[src/rtl/spi_transmitter_if.sv]
// SPI transmitter bus: host-side handshake plus the serial link pins.
// With SPI_TRANSMITTER_READBACK_EN defined, the bus also carries sdi and rx_data.
interface spi_transmitter_if #(
    parameter int bitcount = 16
);
    logic                trigger;
    logic [bitcount-1:0] data;
    logic                ss;
    logic                sclk;
    logic                sdo;
    logic                busy;
    logic                complete;
`ifdef SPI_TRANSMITTER_READBACK_EN
    logic                sdi;
    logic [bitcount-1:0] rx_data;

    modport master (
        output trigger, data, sdi,
        input  ss, sclk, sdo, busy, complete, rx_data
    );
    modport slave (
        input  trigger, data, sdi,
        output ss, sclk, sdo, busy, complete, rx_data
    );
`else
    modport master (
        output trigger, data,
        input  ss, sclk, sdo, busy, complete
    );
    modport slave (
        input  trigger, data,
        output ss, sclk, sdo, busy, complete
    );
`endif
endinterface

[src/rtl/spi_transmitter.sv]
// SPI master serializer, CPHA = 1, SCLK derived from clock by an integer divider.
// Optional full-duplex readback: define SPI_TRANSMITTER_READBACK_EN.
//
// state | meaning
// ------+-----------------------------------------------------------
// IDLE  | waiting for trigger, ss inactive, sclk idle
// SETUP | ss asserted, D cycles before the first SCLK edge
// LOW   | first half of a bit: sclk low, sdo carries the bit
// HIGH  | second half of a non-final bit: sclk high (receiver samples)
// HOLD  | second half of the final bit: sclk high, ss held, then finish
module spi_transmitter #(
    parameter int bitcount      = 16,
    parameter int ss_polarity   = 0,
    parameter int sclk_polarity = 1,
    parameter int msb_first     = 1,
    parameter int clock_divider = 2
) (
    input  logic              clock,
    input  logic              reset,
    spi_transmitter_if.slave  bus
);
    localparam int bit_w = $clog2(bitcount + 1);
    localparam int div_w = $clog2(clock_divider + 1);
    localparam logic [div_w-1:0] div_load = div_w'(clock_divider - 1);
    localparam logic [bit_w-1:0] bit_load = bit_w'(bitcount - 1);

    typedef enum logic [2:0] {IDLE, SETUP, LOW, HIGH, HOLD} state_t;

    state_t              state;
    logic [bitcount-1:0] tx_shift;
    logic [bit_w-1:0]    bit_cnt;
    logic [div_w-1:0]    div_cnt;
    logic                ss_int;
    logic                sclk_int;
    logic                sdo_q;
    logic                busy_q;
    logic                complete_q;

    logic                div_tc;
    logic                next_bit;
    logic [bitcount-1:0] tx_shifted;

    assign div_tc     = (div_cnt == '0);
    assign next_bit   = (msb_first != 0) ? tx_shift[bitcount-1] : tx_shift[0];
    assign tx_shifted = (msb_first != 0) ? {tx_shift[bitcount-2:0], 1'b0}
                                         : {1'b0, tx_shift[bitcount-1:1]};

`ifdef SPI_TRANSMITTER_READBACK_EN
    logic [bitcount-1:0] rx_shift;
    logic [bitcount-1:0] rx_data_q;
    logic [bitcount-1:0] rx_shifted;

    assign rx_shifted = (msb_first != 0) ? {rx_shift[bitcount-2:0], bus.sdi}
                                         : {bus.sdi, rx_shift[bitcount-1:1]};
    assign bus.rx_data = rx_data_q;
`endif

    // Transfer sequencer: phase timing from a down-counting divider, bit count down to the last bit.
    always_ff @(posedge clock) begin
        if (reset) begin
            state      <= IDLE;
            tx_shift   <= '0;
            bit_cnt    <= '0;
            div_cnt    <= '0;
            ss_int     <= 1'b0;
            sclk_int   <= 1'b1;
            sdo_q      <= 1'b0;
            busy_q     <= 1'b0;
            complete_q <= 1'b0;
`ifdef SPI_TRANSMITTER_READBACK_EN
            rx_shift   <= '0;
            // a reset that aborts a transfer keeps the last received word
            if (!busy_q) rx_data_q <= '0;
`endif
        end else begin
            complete_q <= 1'b0;
            case (state)
                IDLE: begin
                    if (bus.trigger) begin
                        tx_shift <= bus.data;
                        ss_int   <= 1'b1;
                        busy_q   <= 1'b1;
                        div_cnt  <= div_load;
                        state    <= SETUP;
                    end
                end
                SETUP: begin
                    if (div_tc) begin
                        sclk_int <= 1'b0;
                        sdo_q    <= next_bit;
                        tx_shift <= tx_shifted;
                        bit_cnt  <= bit_load;
                        div_cnt  <= div_load;
                        state    <= LOW;
                    end else begin
                        div_cnt <= div_cnt - 1'b1;
                    end
                end
                LOW: begin
                    if (div_tc) begin
                        sclk_int <= 1'b1;
                        div_cnt  <= div_load;
                        state    <= (bit_cnt == '0) ? HOLD : HIGH;
                    end else begin
                        div_cnt <= div_cnt - 1'b1;
                    end
                end
                HIGH: begin
                    if (div_tc) begin
`ifdef SPI_TRANSMITTER_READBACK_EN
                        rx_shift <= rx_shifted;
`endif
                        sclk_int <= 1'b0;
                        sdo_q    <= next_bit;
                        tx_shift <= tx_shifted;
                        bit_cnt  <= bit_cnt - 1'b1;
                        div_cnt  <= div_load;
                        state    <= LOW;
                    end else begin
                        div_cnt <= div_cnt - 1'b1;
                    end
                end
                HOLD: begin
                    if (div_tc) begin
`ifdef SPI_TRANSMITTER_READBACK_EN
                        rx_shift  <= rx_shifted;
                        rx_data_q <= rx_shifted;
`endif
                        ss_int     <= 1'b0;
                        busy_q     <= 1'b0;
                        complete_q <= 1'b1;
                        sdo_q      <= 1'b0;
                        state      <= IDLE;
                    end else begin
                        div_cnt <= div_cnt - 1'b1;
                    end
                end
                default: state <= IDLE;
            endcase
        end
    end

    // Polarity is a build-time constant, so these are fixed wiring on the registers.
    assign bus.ss       = (ss_polarity   != 0) ? ss_int   : ~ss_int;
    assign bus.sclk     = (sclk_polarity != 0) ? sclk_int : ~sclk_int;
    assign bus.sdo      = sdo_q;
    assign bus.busy     = busy_q;
    assign bus.complete = complete_q;

endmodule
[src/flat_wrapper.sv]
// flat-port wrapper written by rule: the top's interface ports become plain ports
module spi_transmitter_flat 
#(
    parameter int bitcount      = 16,
    parameter int ss_polarity   = 0,
    parameter int sclk_polarity = 1,
    parameter int msb_first     = 1,
    parameter int clock_divider = 2
)
  (clock, reset, bus_trigger, bus_data, bus_ss, bus_sclk, bus_sdo, bus_busy, bus_complete);
  spi_transmitter_if #(.bitcount(bitcount)) bus_i ();
  input  logic clock;
  input  logic reset;
  input wire logic [$bits(bus_i.trigger)-1:0] bus_trigger;
  input wire logic [$bits(bus_i.data)-1:0] bus_data;
  output wire logic [$bits(bus_i.ss)-1:0] bus_ss;
  output wire logic [$bits(bus_i.sclk)-1:0] bus_sclk;
  output wire logic [$bits(bus_i.sdo)-1:0] bus_sdo;
  output wire logic [$bits(bus_i.busy)-1:0] bus_busy;
  output wire logic [$bits(bus_i.complete)-1:0] bus_complete;
  assign bus_i.trigger = bus_trigger;
  assign bus_i.data = bus_data;
  assign bus_ss = bus_i.ss;
  assign bus_sclk = bus_i.sclk;
  assign bus_sdo = bus_i.sdo;
  assign bus_busy = bus_i.busy;
  assign bus_complete = bus_i.complete;
  spi_transmitter #(.bitcount(bitcount), .ss_polarity(ss_polarity), .sclk_polarity(sclk_polarity), .msb_first(msb_first), .clock_divider(clock_divider)) u_core (.clock(clock), .reset(reset), .bus(bus_i));
endmodule
[config.mk]
export PLATFORM = ihp-sg13g2
export DESIGN_NAME = spi_transmitter_flat
export DESIGN_NICKNAME = d
export VERILOG_FILES = /design/src/rtl/spi_transmitter_if.sv /design/src/rtl/spi_transmitter.sv /design/src/flat_wrapper.sv
export SDC_FILE = /design/constraint.sdc
export NUM_CORES = 1
export LEC_CHECK = 0
export BUFFER_PORTS_ARGS = -buffer_cell sg13g2_buf_1
export CAP_MARGIN = 25
export CORE_UTILIZATION = 50
export CTS_CLUSTER_SIZE = 8
export DETAILED_ROUTE_END_ITERATION = 16
export PLACE_DENSITY = 0.72
export SKIP_CTS_REPAIR_TIMING = 1
export SYNTH_ARGS = -nofsm -noshare
export SYNTH_HDL_FRONTEND = slang
export SYNTH_SLANG_ARGS = --single-unit
[constraint.sdc]
create_clock -name clock -period 1.6 [get_ports clock]
set_clock_uncertainty 0.15 [all_clocks]
set_input_delay 0 -clock clock [delete_from_list [all_inputs] [get_ports clock]]
set_output_delay 0 -clock clock [all_outputs]
set_load 0.02 [all_outputs]
==> impl_metrics.csv, run 1 <==
group,metric,value,unit
pwr,seq_power_share,0.545,
pwr,swShare,0.283,
clock_tree,cts_buffers,9,
placement,gp_congestion,0.491,
pwr,p_leak,148,nW
placement,post-dp-hpwl,3.52,mm
detailed_routing,detail_route.iter0.violations,76,
critical_path,worst-r2r-cell-count,5,
detailed_routing,drc_errors,0,
critical_path,reg2reg_slack,0.26,ns
finish,area_growth_syn_to_layout,22.7,%
timing,worst_slew_pin_slew,0.239,ns
pwr,peakVddDrop,0.00872,V
floorplan,die_w,113,um
detailed_routing,first_pass_iters,4,
synth,yosysWarnings,1,
finish,finalNetCount,284,
timing,drv_fanout,0,
floorplan,dieArea,12700,um2
floorplan,core_area,5810,um2
finish,layout_commonest_cell,"buf_1",
timing,tns,0,ns
global_route,grt_usage,0.0563,
detailed_routing,metal4WireLength,82,um
synth,ys_seq_elements,30,
pwr,p_total,2.65,mW
placement,portBuffers,23,
critical_path,required,1.53,ns
detailed_routing,routed_via_density,5.27,
timing,finalHoldViolCount,0,
timing,fin_crit_sh,0.838,
timing,finalCriticalPeriod,1.34,ns
timing,slew_headroom,0.905,
clock_tree,insertion_delay,0.22,ns
critical_path,r2r-start,"u_core.div_cnt[0]$_SDFFE_PP0P_",
finish,layout_common_cells,"buf_1, dfrbpq_1, tiehi",
global_route,antenna_found_initial,0,
pwr,p_int,1.90,mW
global_route,grt_pass1_vias,1408,
synth,seq_area_frac_synth,0.489,
floorplan,taps,0,
floorplan,io_pins,24,
finish,final_area,3690,um2
placement,place_area,3270,um2
timing,fmax,746,MHz
min_path,whs_path_depth,4,
synth,syn-cell-area,3000,um2
pwr,p_comb_frac,0.310,
clock_tree,clock_sinks,30,
detailed_routing,ant_nets,0,
detailed_routing,wirelength,4.71,mm
global_route,overflow,0,
pwr,p_per_area,719,nW/um2
detailed_routing,vias,1397,
clock_tree,path_clk_slew,0.04,ns
pwr,clock_power_share,0.145,
synth,synth_cell_types,29,
outcome,outcome,"completed",
floorplan,start_util,0.517,
min_path,hold_class,"primary input to flop",
clock_tree,cts_root_buffer,"buf_4",
pwr,p_switching,752,uW
timing,rsz0062_at_grt,"false",
floorplan,rows,20,
floorplan,die_h,113,um
critical_path,cp_max_fo,8,
finish,antenna_cells,0,
critical_path,cp.arrival,1.27,ns
clock_tree,max-clock-path-buffers,2,
synth,synthCells,181,
flow_run,maxCapViolations,0,
global_route,grt_pass1_wl,7.74,mm
synth,syn_area_per_cell,16.6,um2
clock_tree,htree_levels,3,
timing,setup_viol,0,
timing,slew_violations,0,
detailed_routing,routedWlPerCell,17.8,um
critical_path,crit_type,"flop to flop",
detailed_routing,wl_metal2,2.53,mm
finish,drive_above_1_share,0.0528,
critical_path,cp-end-kind,"flop",
placement,post-place-ws,0.265,ns
min_path,holdCritStartpoint,"bus_trigger",
clock_tree,tritoncts,"done",
global_route,grt_max_degree,9,
finish,final_cell_count_no_fill,265,
timing,finalWorstSetupSlack,0.259,ns
placement,dp_cells,237,
critical_path,rr_endpoint,"u_core.tx_shift[9]$_SDFFE_PP0P_",
detailed_routing,metal3_length,2.09,mm
min_path,min_to,"u_core.div_cnt[0]$_SDFFE_PP0P_",
critical_path,cp-start-kind,"flop",
layout make-up:
type	count	area, um2
clock buffer	9	131
clock inverter	2	10.9
fill	317	2120
inverter	22	120
multi-input combinational	115	1170
sequential	30	1470
tie	30	218
timing repair buffer	57	568
how the worst max path moves through the flow:
stage	slack (ns)	startpoint	to	cells past startpoint
2_1_floorplan	0.48	u_core.state[2]$_SDFFE_PP0P_	u_core.tx_shift[15]$_SDFFE_PP0P_	6
3_3_place_gp	0.24	u_core.state[1]$_SDFFE_PP0P_	u_core.tx_shift[9]$_SDFFE_PP0P_	6
3_5_place_dp	0.26	u_core.div_cnt[0]$_SDFFE_PP0P_	u_core.tx_shift[9]$_SDFFE_PP0P_	5
4_1_cts	0.25	u_core.div_cnt[0]$_SDFFE_PP0P_	u_core.tx_shift[9]$_SDFFE_PP0P_	5
5_1_grt	0.15	u_core.div_cnt[0]$_SDFFE_PP0P_	u_core.tx_shift[3]$_SDFFE_PP0P_	5
6_report	0.26	u_core.div_cnt[0]$_SDFFE_PP0P_	u_core.tx_shift[9]$_SDFFE_PP0P_	5
critical path, cell delays in order, from the launching register on:
cell	delay, ns
dfrbpq_1	0.24
nor3_2	0.19
a22oi_1	0.13
buf_1	0.15
buf_1	0.15
a221oi_1	0.17
synth_stat cells:
library cell  number  share of area
nor2b_1            5          0.015
nor3_1             7          0.021
o21ai_1            7          0.021
and3_1             2         0.0085
nand2b_2           1         0.0048
inv_1             22          0.040
buf_8              5          0.039
a21o_1             2         0.0085
buf_1              3         0.0072
or2_1              3         0.0091
buf_16             1          0.015
mux2_1             2          0.012
nand2b_1           1         0.0030
a21oi_1           22          0.066
buf_2              1         0.0030
or3_1              2         0.0085
a221oi_1          18          0.087
a22oi_1            2         0.0072
nor3_2             3          0.016
tiehi              1         0.0024
dfrbpq_1          30           0.49
nor4_1             1         0.0036
nand2_1           22          0.053
nand3b_1           2         0.0085
buf_4              3          0.014
nand3_1            1         0.0030
nand2_2            1         0.0036
and2_1             4          0.012
nor2_1             7          0.017
per-stage QoR:
step / hold WS, ns / util
6_report: 0.00605 / 0.635
3_3_place_gp: 0.0198 / 0.563
4_1_cts: -0.222 / 0.587
2_1_floorplan: -0.0373 / -
5_1_grt: 0.0183 / 0.635
3_5_place_dp: 0.0140 / 0.563
sequential cells by signal (all words and copies together) (netlist names):
signal	flops
u_core.bit_cnt	5
u_core.state	3
u_core.bus.complete	1
u_core.ss_int	1
u_core.div_cnt	2
u_core.tx_shift	16
u_core.bus.sdo	1
u_core.bus.sclk	1
cells by family (layout without fill, tap and decap cells):
group / Yosys count / after routing / share of synthesized area
buffers and inverters: 35 / 90 / 0.119
AO/OA/AOI/OAI: 51 / 51 / 0.190
other: 1 / 30 / 0.00242
multiplexers: 2 / 2 / 0.0121
AND/OR/NAND/NOR: 62 / 62 / 0.187
flip-flops: 30 / 30 / 0.489
power groups by stage:
stage          registers, mW  clock network [mW]  logic, mW
2_1_floorplan           1.43                   0      0.781
3_3_place_gp            1.46                   0      0.788
3_5_place_dp            1.46                   0      0.789
4_1_cts                 1.45               0.398      0.793
5_1_grt                 1.47               0.428      0.945
6_report                1.45               0.384      0.823
per-layer routing:
metal,part of all wire,global-route usage
Metal5,0,0
Metal4,0.017,0
Metal3,0.44,0.0910
Metal2,0.54,0.140
(Power assumes the default switching activity.)
==> run 2, diff against run 1 <==
Settings changed: PLACE_DENSITY 0.72 to 0.75.
Clock period 1.6 ns to 1.2 ns, I/O delays scaled along.
==> run 2 against run 1 <==
Net effect: sequential power up 32%; worst hold slack better by 0.15 ns; global-route usage up 0.19 points; sequential share of layout area down 1.7 points; cell area up 4.7%; first-iteration DRC count down 5.3%; cell count up 5.3%.
==> impl_metrics.csv, run 2 (synthesis results as in run 1) <==
group,metric,value,unit
critical_path,crit_type,"flop to flop",
detailed_routing,wirelength,5.00,mm
min_path,whs_path_depth,2,
critical_path,cp_max_fo,4,
timing,slew_headroom,0.921,
clock_tree,htree_levels,3,
floorplan,die_h,113,um
flow_run,maxCapViolations,0,
finish,finalNetCount,298,
placement,place_area,3370,um2
timing,drv_fanout,0,
detailed_routing,detail_route.iter0.violations,72,
critical_path,cp-end-kind,"flop",
critical_path,reg2reg_slack,0.06,ns
timing,setup_viol,0,
clock_tree,cts_buffers,9,
floorplan,die_w,113,um
global_route,grt_pass1_vias,1360,
floorplan,start_util,0.517,
finish,finish.utilization,0.665,
min_path,min_to,"u_core.tx_shift[4]$_SDFFE_PP0P_",
timing,fmax,880,MHz
clock_tree,path_clk_slew,0.04,ns
placement,dp_cells,247,
timing,finalHoldViolCount,0,
pwr,p_leak,142,nW
timing,slew_violations,0,
finish,layout_commonest_cell,"buf_1",
timing,finalWorstSetupSlack,0.0637,ns
critical_path,worst-r2r-cell-count,5,
detailed_routing,routedWlPerCell,17.9,um
finish,antenna_cells,0,
finish,largest_reg_flops,16,
pwr,peakVddDrop,0.0141,V
floorplan,dieArea,12700,um2
finish,top_register,"u_core.tx_shift",
global_route,antenna_found_initial,0,
clock_tree,insertion_delay,0.22,ns
floorplan,core_area,5810,um2
outcome,outcome,"completed",
placement,gp_congestion,0.462,
finish,area_growth_syn_to_layout,28.4,%
critical_path,r2r-start,"u_core.state[2]$_SDFFE_PP0P_",
floorplan,rows,20,
timing,fin_crit_sh,0.947,
critical_path,rr_endpoint,"u_core.bit_cnt[2]$_SDFFE_PP0P_",
finish,layout_common_cells,"buf_1, tiehi, dfrbpq_1",
detailed_routing,vias,1483,
finish,top_regs,"u_core.tx_shift: 16 flops, u_core.bit_cnt: 5 flops, u_core.state: 3 flops",
global_route,grt_pass1_wl,7.91,mm
critical_path,required,1.12,ns
timing,fin_hold_ws,0.153,ns
timing,tns,0,ns
timing,finalCriticalPeriod,1.14,ns
pwr,p_total,3.76,mW
detailed_routing,routed_via_density,5.32,
global_route,overflow,0,
finish,drive_above_1_share,0.104,
finish,final_area,3860,um2
placement,portBuffers,23,
clock_tree,clock_sinks,30,
detailed_routing,first_pass_iters,4,
critical_path,cp.arrival,1.05,ns
min_path,hold_class,"flop to flop",
critical_path,cp-start-kind,"flop",
timing,worst_slew_pin_slew,0.198,ns
detailed_routing,ant_nets,0,
floorplan,taps,0,
detailed_routing,drc_errors,0,
pwr,p_per_area,975,nW/um2
placement,post-dp-hpwl,3.73,mm
global_route,grt_max_degree,9,
placement,post-place-ws,0.0242,ns
clock_tree,cts_root_buffer,"buf_4",
min_path,holdCritStartpoint,"u_core.tx_shift[4]$_SDFFE_PP0P_",
global_route,grt_usage,0.0582,
finish,final_cell_count_no_fill,279,
floorplan,io_pins,24,
clock_tree,max-clock-path-buffers,2,
clock_tree,tritoncts,"done",
==> run 2: changes by cell type in the layout (fill, tap and decap cells not counted), sizes merged <==
cell	before	now
dlygate4sd3	17	18
buf	49	62
==> run 2: worst max-delay path by stage <==
stage,from,endpoint,cells after the start
after detailed placement,u_core.state[2]$_SDFFE_PP0P_,u_core.tx_shift[9]$_SDFFE_PP0P_,6
final,u_core.state[2]$_SDFFE_PP0P_,u_core.bit_cnt[2]$_SDFFE_PP0P_,5
after floorplan,u_core.state[2]$_SDFFE_PP0P_,u_core.tx_shift[15]$_SDFFE_PP0P_,6
after global routing,u_core.state[2]$_SDFFE_PP0P_,u_core.bit_cnt[2]$_SDFFE_PP0P_,5
after global placement,u_core.state[2]$_SDFFE_PP0P_,u_core.tx_shift[3]$_SDFFE_PP0P_,6
after CTS,u_core.state[2]$_SDFFE_PP0P_,u_core.tx_shift[9]$_SDFFE_PP0P_,6
==> run 2: worst max-delay path: stages (launching register included) <==
cell and delay, ns:
dfrbpq_1 0.21, nor3_2 0.13, buf_2 0.12, and2_1 0.13, nand2_1 0.07, a221oi_1 0.17
==> run 2: per-layer routing <==
layer | global-route usage | wire length, um | vias up
Metal1 | - | - | 814
Metal2 | 0.162 | 2800 | 636
Metal3 | 0.0812 | 2030 | 33
Metal4 | 0 | 175 | 0
Metal5 | 0 | 0 | -
==> run 2: area by class of cell <==
type                            instances  area (um2)
Clock buffer                            9         131
Clock inverter                          2        10.9
Fill cell                             296        1950
Inverter                               22         122
Multi-Input combinational cell        115        1170
Sequential cell                        30        1470
Tie cell                               30         218
Timing Repair Buffer                   71         737
==> run 2: power breakdown <==
group          internal [mW]  total (mW)  switching, mW
Sequential              1.79        1.91          0.127
Combinational          0.634        1.33          0.694
Clock                  0.278       0.520          0.242
Total                   2.70        3.76           1.06
==> run 3, diff against run 2 <==
Settings changed: ABC_AREA set to 1.
==> run 3 against run 2 <==
Net effect: the run now ends with negative setup slack unresolved; largest cell class unchanged; first-iteration DRC count grew 43%; die area grew 1.8%; critical path depth grew 2; clock-buffer cell count is the same; global-route usage is essentially flat; critical endpoint is now u_core.tx_shift[7]$_SDFFE_PP0P_; sequential share of layout area shrank 1.3 points; worst hold slack lost 0.15 ns; total power grew 12%; cell count grew 9.7%; clock power shrank 1%; synthesized cell count grew 15%; routed wire length grew 6.3%.
==> impl_metrics.csv, run 3 <==
group,metric,value,unit
outcome,outcome,"complete, but fails checks",
outcome,violations,"negative setup slack",
clock_tree,cts_root_buffer,"buf_4",
finish,finish.utilization,0.678,
synth,synth_compound_area_frac,0.158,
global_route,grt_pass1_vias,1392,
global_route,grt_usage,0.0577,
finish,largest_reg_flops,16,
timing,rsz0062_at_grt,"true",
synth,syn-cell-area,3080,um2
critical_path,cp.arrival,1.14,ns
finish,finalNetCount,325,
synth,syn_area_per_cell,14.7,um2
min_path,whs_path_depth,5,
placement,gp_congestion,0.473,
floorplan,rows,20,
synth,synth_comb_area_leader,"simple AND/OR/NAND/NOR gates",
finish,layout_common_cells,"buf_1, nand2_1, nor2b_1",
timing,finalHoldViolCount,0,
synth,yosys.area.top_type_share,0.477,
detailed_routing,routed_via_density,5.07,
synth,synth_commonest_cells,"nand2_1, nor2b_1, a21oi_1, dfrbpq_1, o21ai_1",
floorplan,core_area,5910,um2
synth,synth_cell_types,23,
clock_tree,max-clock-path-buffers,2,
synth,synthTopCellsByArea,"dfrbpq_1, nor2b_1, a21oi_1, nand2_1, o21ai_1",
critical_path,cp-start-kind,"flop",
finish,area_growth_syn_to_layout,30.1,%
clock_tree,tritoncts,"done",
detailed_routing,drc_errors,0,
critical_path,worst-r2r-cell-count,7,
timing,slew_violations,0,
flow_run,maxCapViolations,0,
floorplan,start_util,0.521,
clock_tree,insertion_delay,0.22,ns
timing,fmax,832,MHz
timing,fin_crit_sh,1.00,
synth,synthMuxAreaShare,0,
timing,slew_headroom,0.925,
pwr,peakVddDrop,0.00710,V
finish,top_regs,"u_core.tx_shift: 16 flops, u_core.bit_cnt: 5 flops, u_core.state: 3 flops",
global_route,grt_max_degree,9,
critical_path,cp_max_fo,6,
detailed_routing,ant_nets,0,
synth,yosys.area_share.simple,0.298,
timing,finalCriticalPeriod,1.20,ns
pwr,p_leak,140,nW
timing,drv_fanout,0,
synth,ys_seq_elements,30,
floorplan,die_h,114,um
critical_path,crit_type,"flop to flop",
detailed_routing,vias,1551,
synth,synthCells,209,
finish,drive_above_1_share,0.124,
detailed_routing,routedWlPerCell,17.4,um
min_path,hold_class,"primary input to flop",
timing,finalWorstSetupSlack,-0.00214,ns
floorplan,taps,0,
finish,final_area,4010,um2
pwr,p_per_area,1050,nW/um2
placement,place_area,3490,um2
clock_tree,htree_levels,3,
placement,post-dp-hpwl,3.78,mm
detailed_routing,first_pass_iters,4,
critical_path,cp-end-kind,"flop",
finish,multiInputGateArea,1420,um2
finish,layout_commonest_cell,"buf_1",
global_route,grt_pass1_wl,7.95,mm
synth,yosysWarnings,1,
synth,synth_xor_area_frac,0.00471,
floorplan,io_pins,24,
finish,area.sequential,1480,um2
detailed_routing,detail_route.iter0.violations,103,
detailed_routing,wirelength,5.32,mm
finish,top_register,"u_core.tx_shift",
clock_tree,cts_buffers,9,
floorplan,die_w,114,um
finish,antenna_cells,0,
global_route,antenna_found_initial,0,
finish,n_fill_cell,312,
synth,seq_area_frac_synth,0.477,
timing,setup_viol,1,
global_route,overflow,0,
floorplan,dieArea,12900,um2
timing,worst_slew_pin_slew,0.189,ns
clock_tree,clock_sinks,30,
synth,yosys.area.top_type,"dfrbpq_1",
clock_tree,path_clk_slew,0.04,ns
critical_path,required,1.14,ns
synth,synth.most_common_cell,"nand2_1",
placement,portBuffers,23,
synth,synth_ff_type,"dfrbpq_1",
[run 3: changes by cell type after synthesis, sizes merged, moves of 10 or more]
cell | previous run | this run
a221oi | 18 | 0
nand2 | 23 | 45
nor2b | 5 | 35
o21ai | 7 | 21
nor3 | 10 | 0
inv | 22 | 9
[run 3: cell type report]
class                   instances  area share
flip-flops and latches         30       0.368
repair buffers                 65       0.171
inverters                       9      0.0172
clock inverters                 2     0.00271
multi-input cells             161       0.355
tie cells                      30      0.0543
clock buffers                   9      0.0326
[run 3: cell families after synthesis]
| logic type | count (synthesis) |
|---|---|
| xor+xnor | 1 |
| buf+inv | 17 |
| simple gates | 107 |
| other cells | 1 |
| flops | 30 |
| compound gates | 53 |
[run 3: through the flow]
| step | hold slack, ns | std cells | setup slack, ns | total power [mW] | setup TNS [ns] |
|---|---|---|---|---|---|
| final | 0.000753 | 306 | -0.00214 | 4.21 | -0.00214 |
| after global routing | 0.0146 | 306 | -0.0873 | 4.49 | -0.687 |
| after CTS | -0.153 | 283 | 0.00478 | 4.03 | 0 |
| after detailed placement | 0.0805 | 272 | 0.0277 | 3.50 | 0 |
| after global placement | 0.0832 | 272 | 0.0422 | 3.47 | 0 |
| after floorplan | -0.0973 | 238 | 0.118 | 3.24 | 0 |
[run 3: worst paths after layout]
path | startpoint | slack [ns] | end
min reg2reg | u_core.bus.sclk$_SDFFE_PP1P_ | 0.14 | u_core.bus.sclk$_SDFFE_PP1P_
min | bus_data[1] | 0.0008 | u_core.tx_shift[1]$_SDFFE_PP0P_
max reg2reg | u_core.state[0]$_SDFFE_PP0P_ | -0.002 | u_core.tx_shift[7]$_SDFFE_PP0P_
max | u_core.state[0]$_SDFFE_PP0P_ | -0.002 | u_core.tx_shift[7]$_SDFFE_PP0P_
[run 3: worst max-delay path: stages (launching register included)]
cell and delay [ns]:
dfrbpq_2 0.22, inv_8 0.03, nand2_2 0.06, o21ai_1 0.17, nor2_2 0.13, buf_1 0.14, nand2_1 0.06, nor2b_1 0.11
[run 3: report_power, final]
part	switching [mW]	total, mW	internal (mW)
clock network	0.237	0.515	0.278
logic	0.909	1.74	0.832
registers	0.140	1.96	1.82
[run 3: routing by layer]
layer,routed length (um),GRT usage
Metal4,202,0
Metal2,3050,0.154
Metal5,0,0
Metal3,2070,0.0851
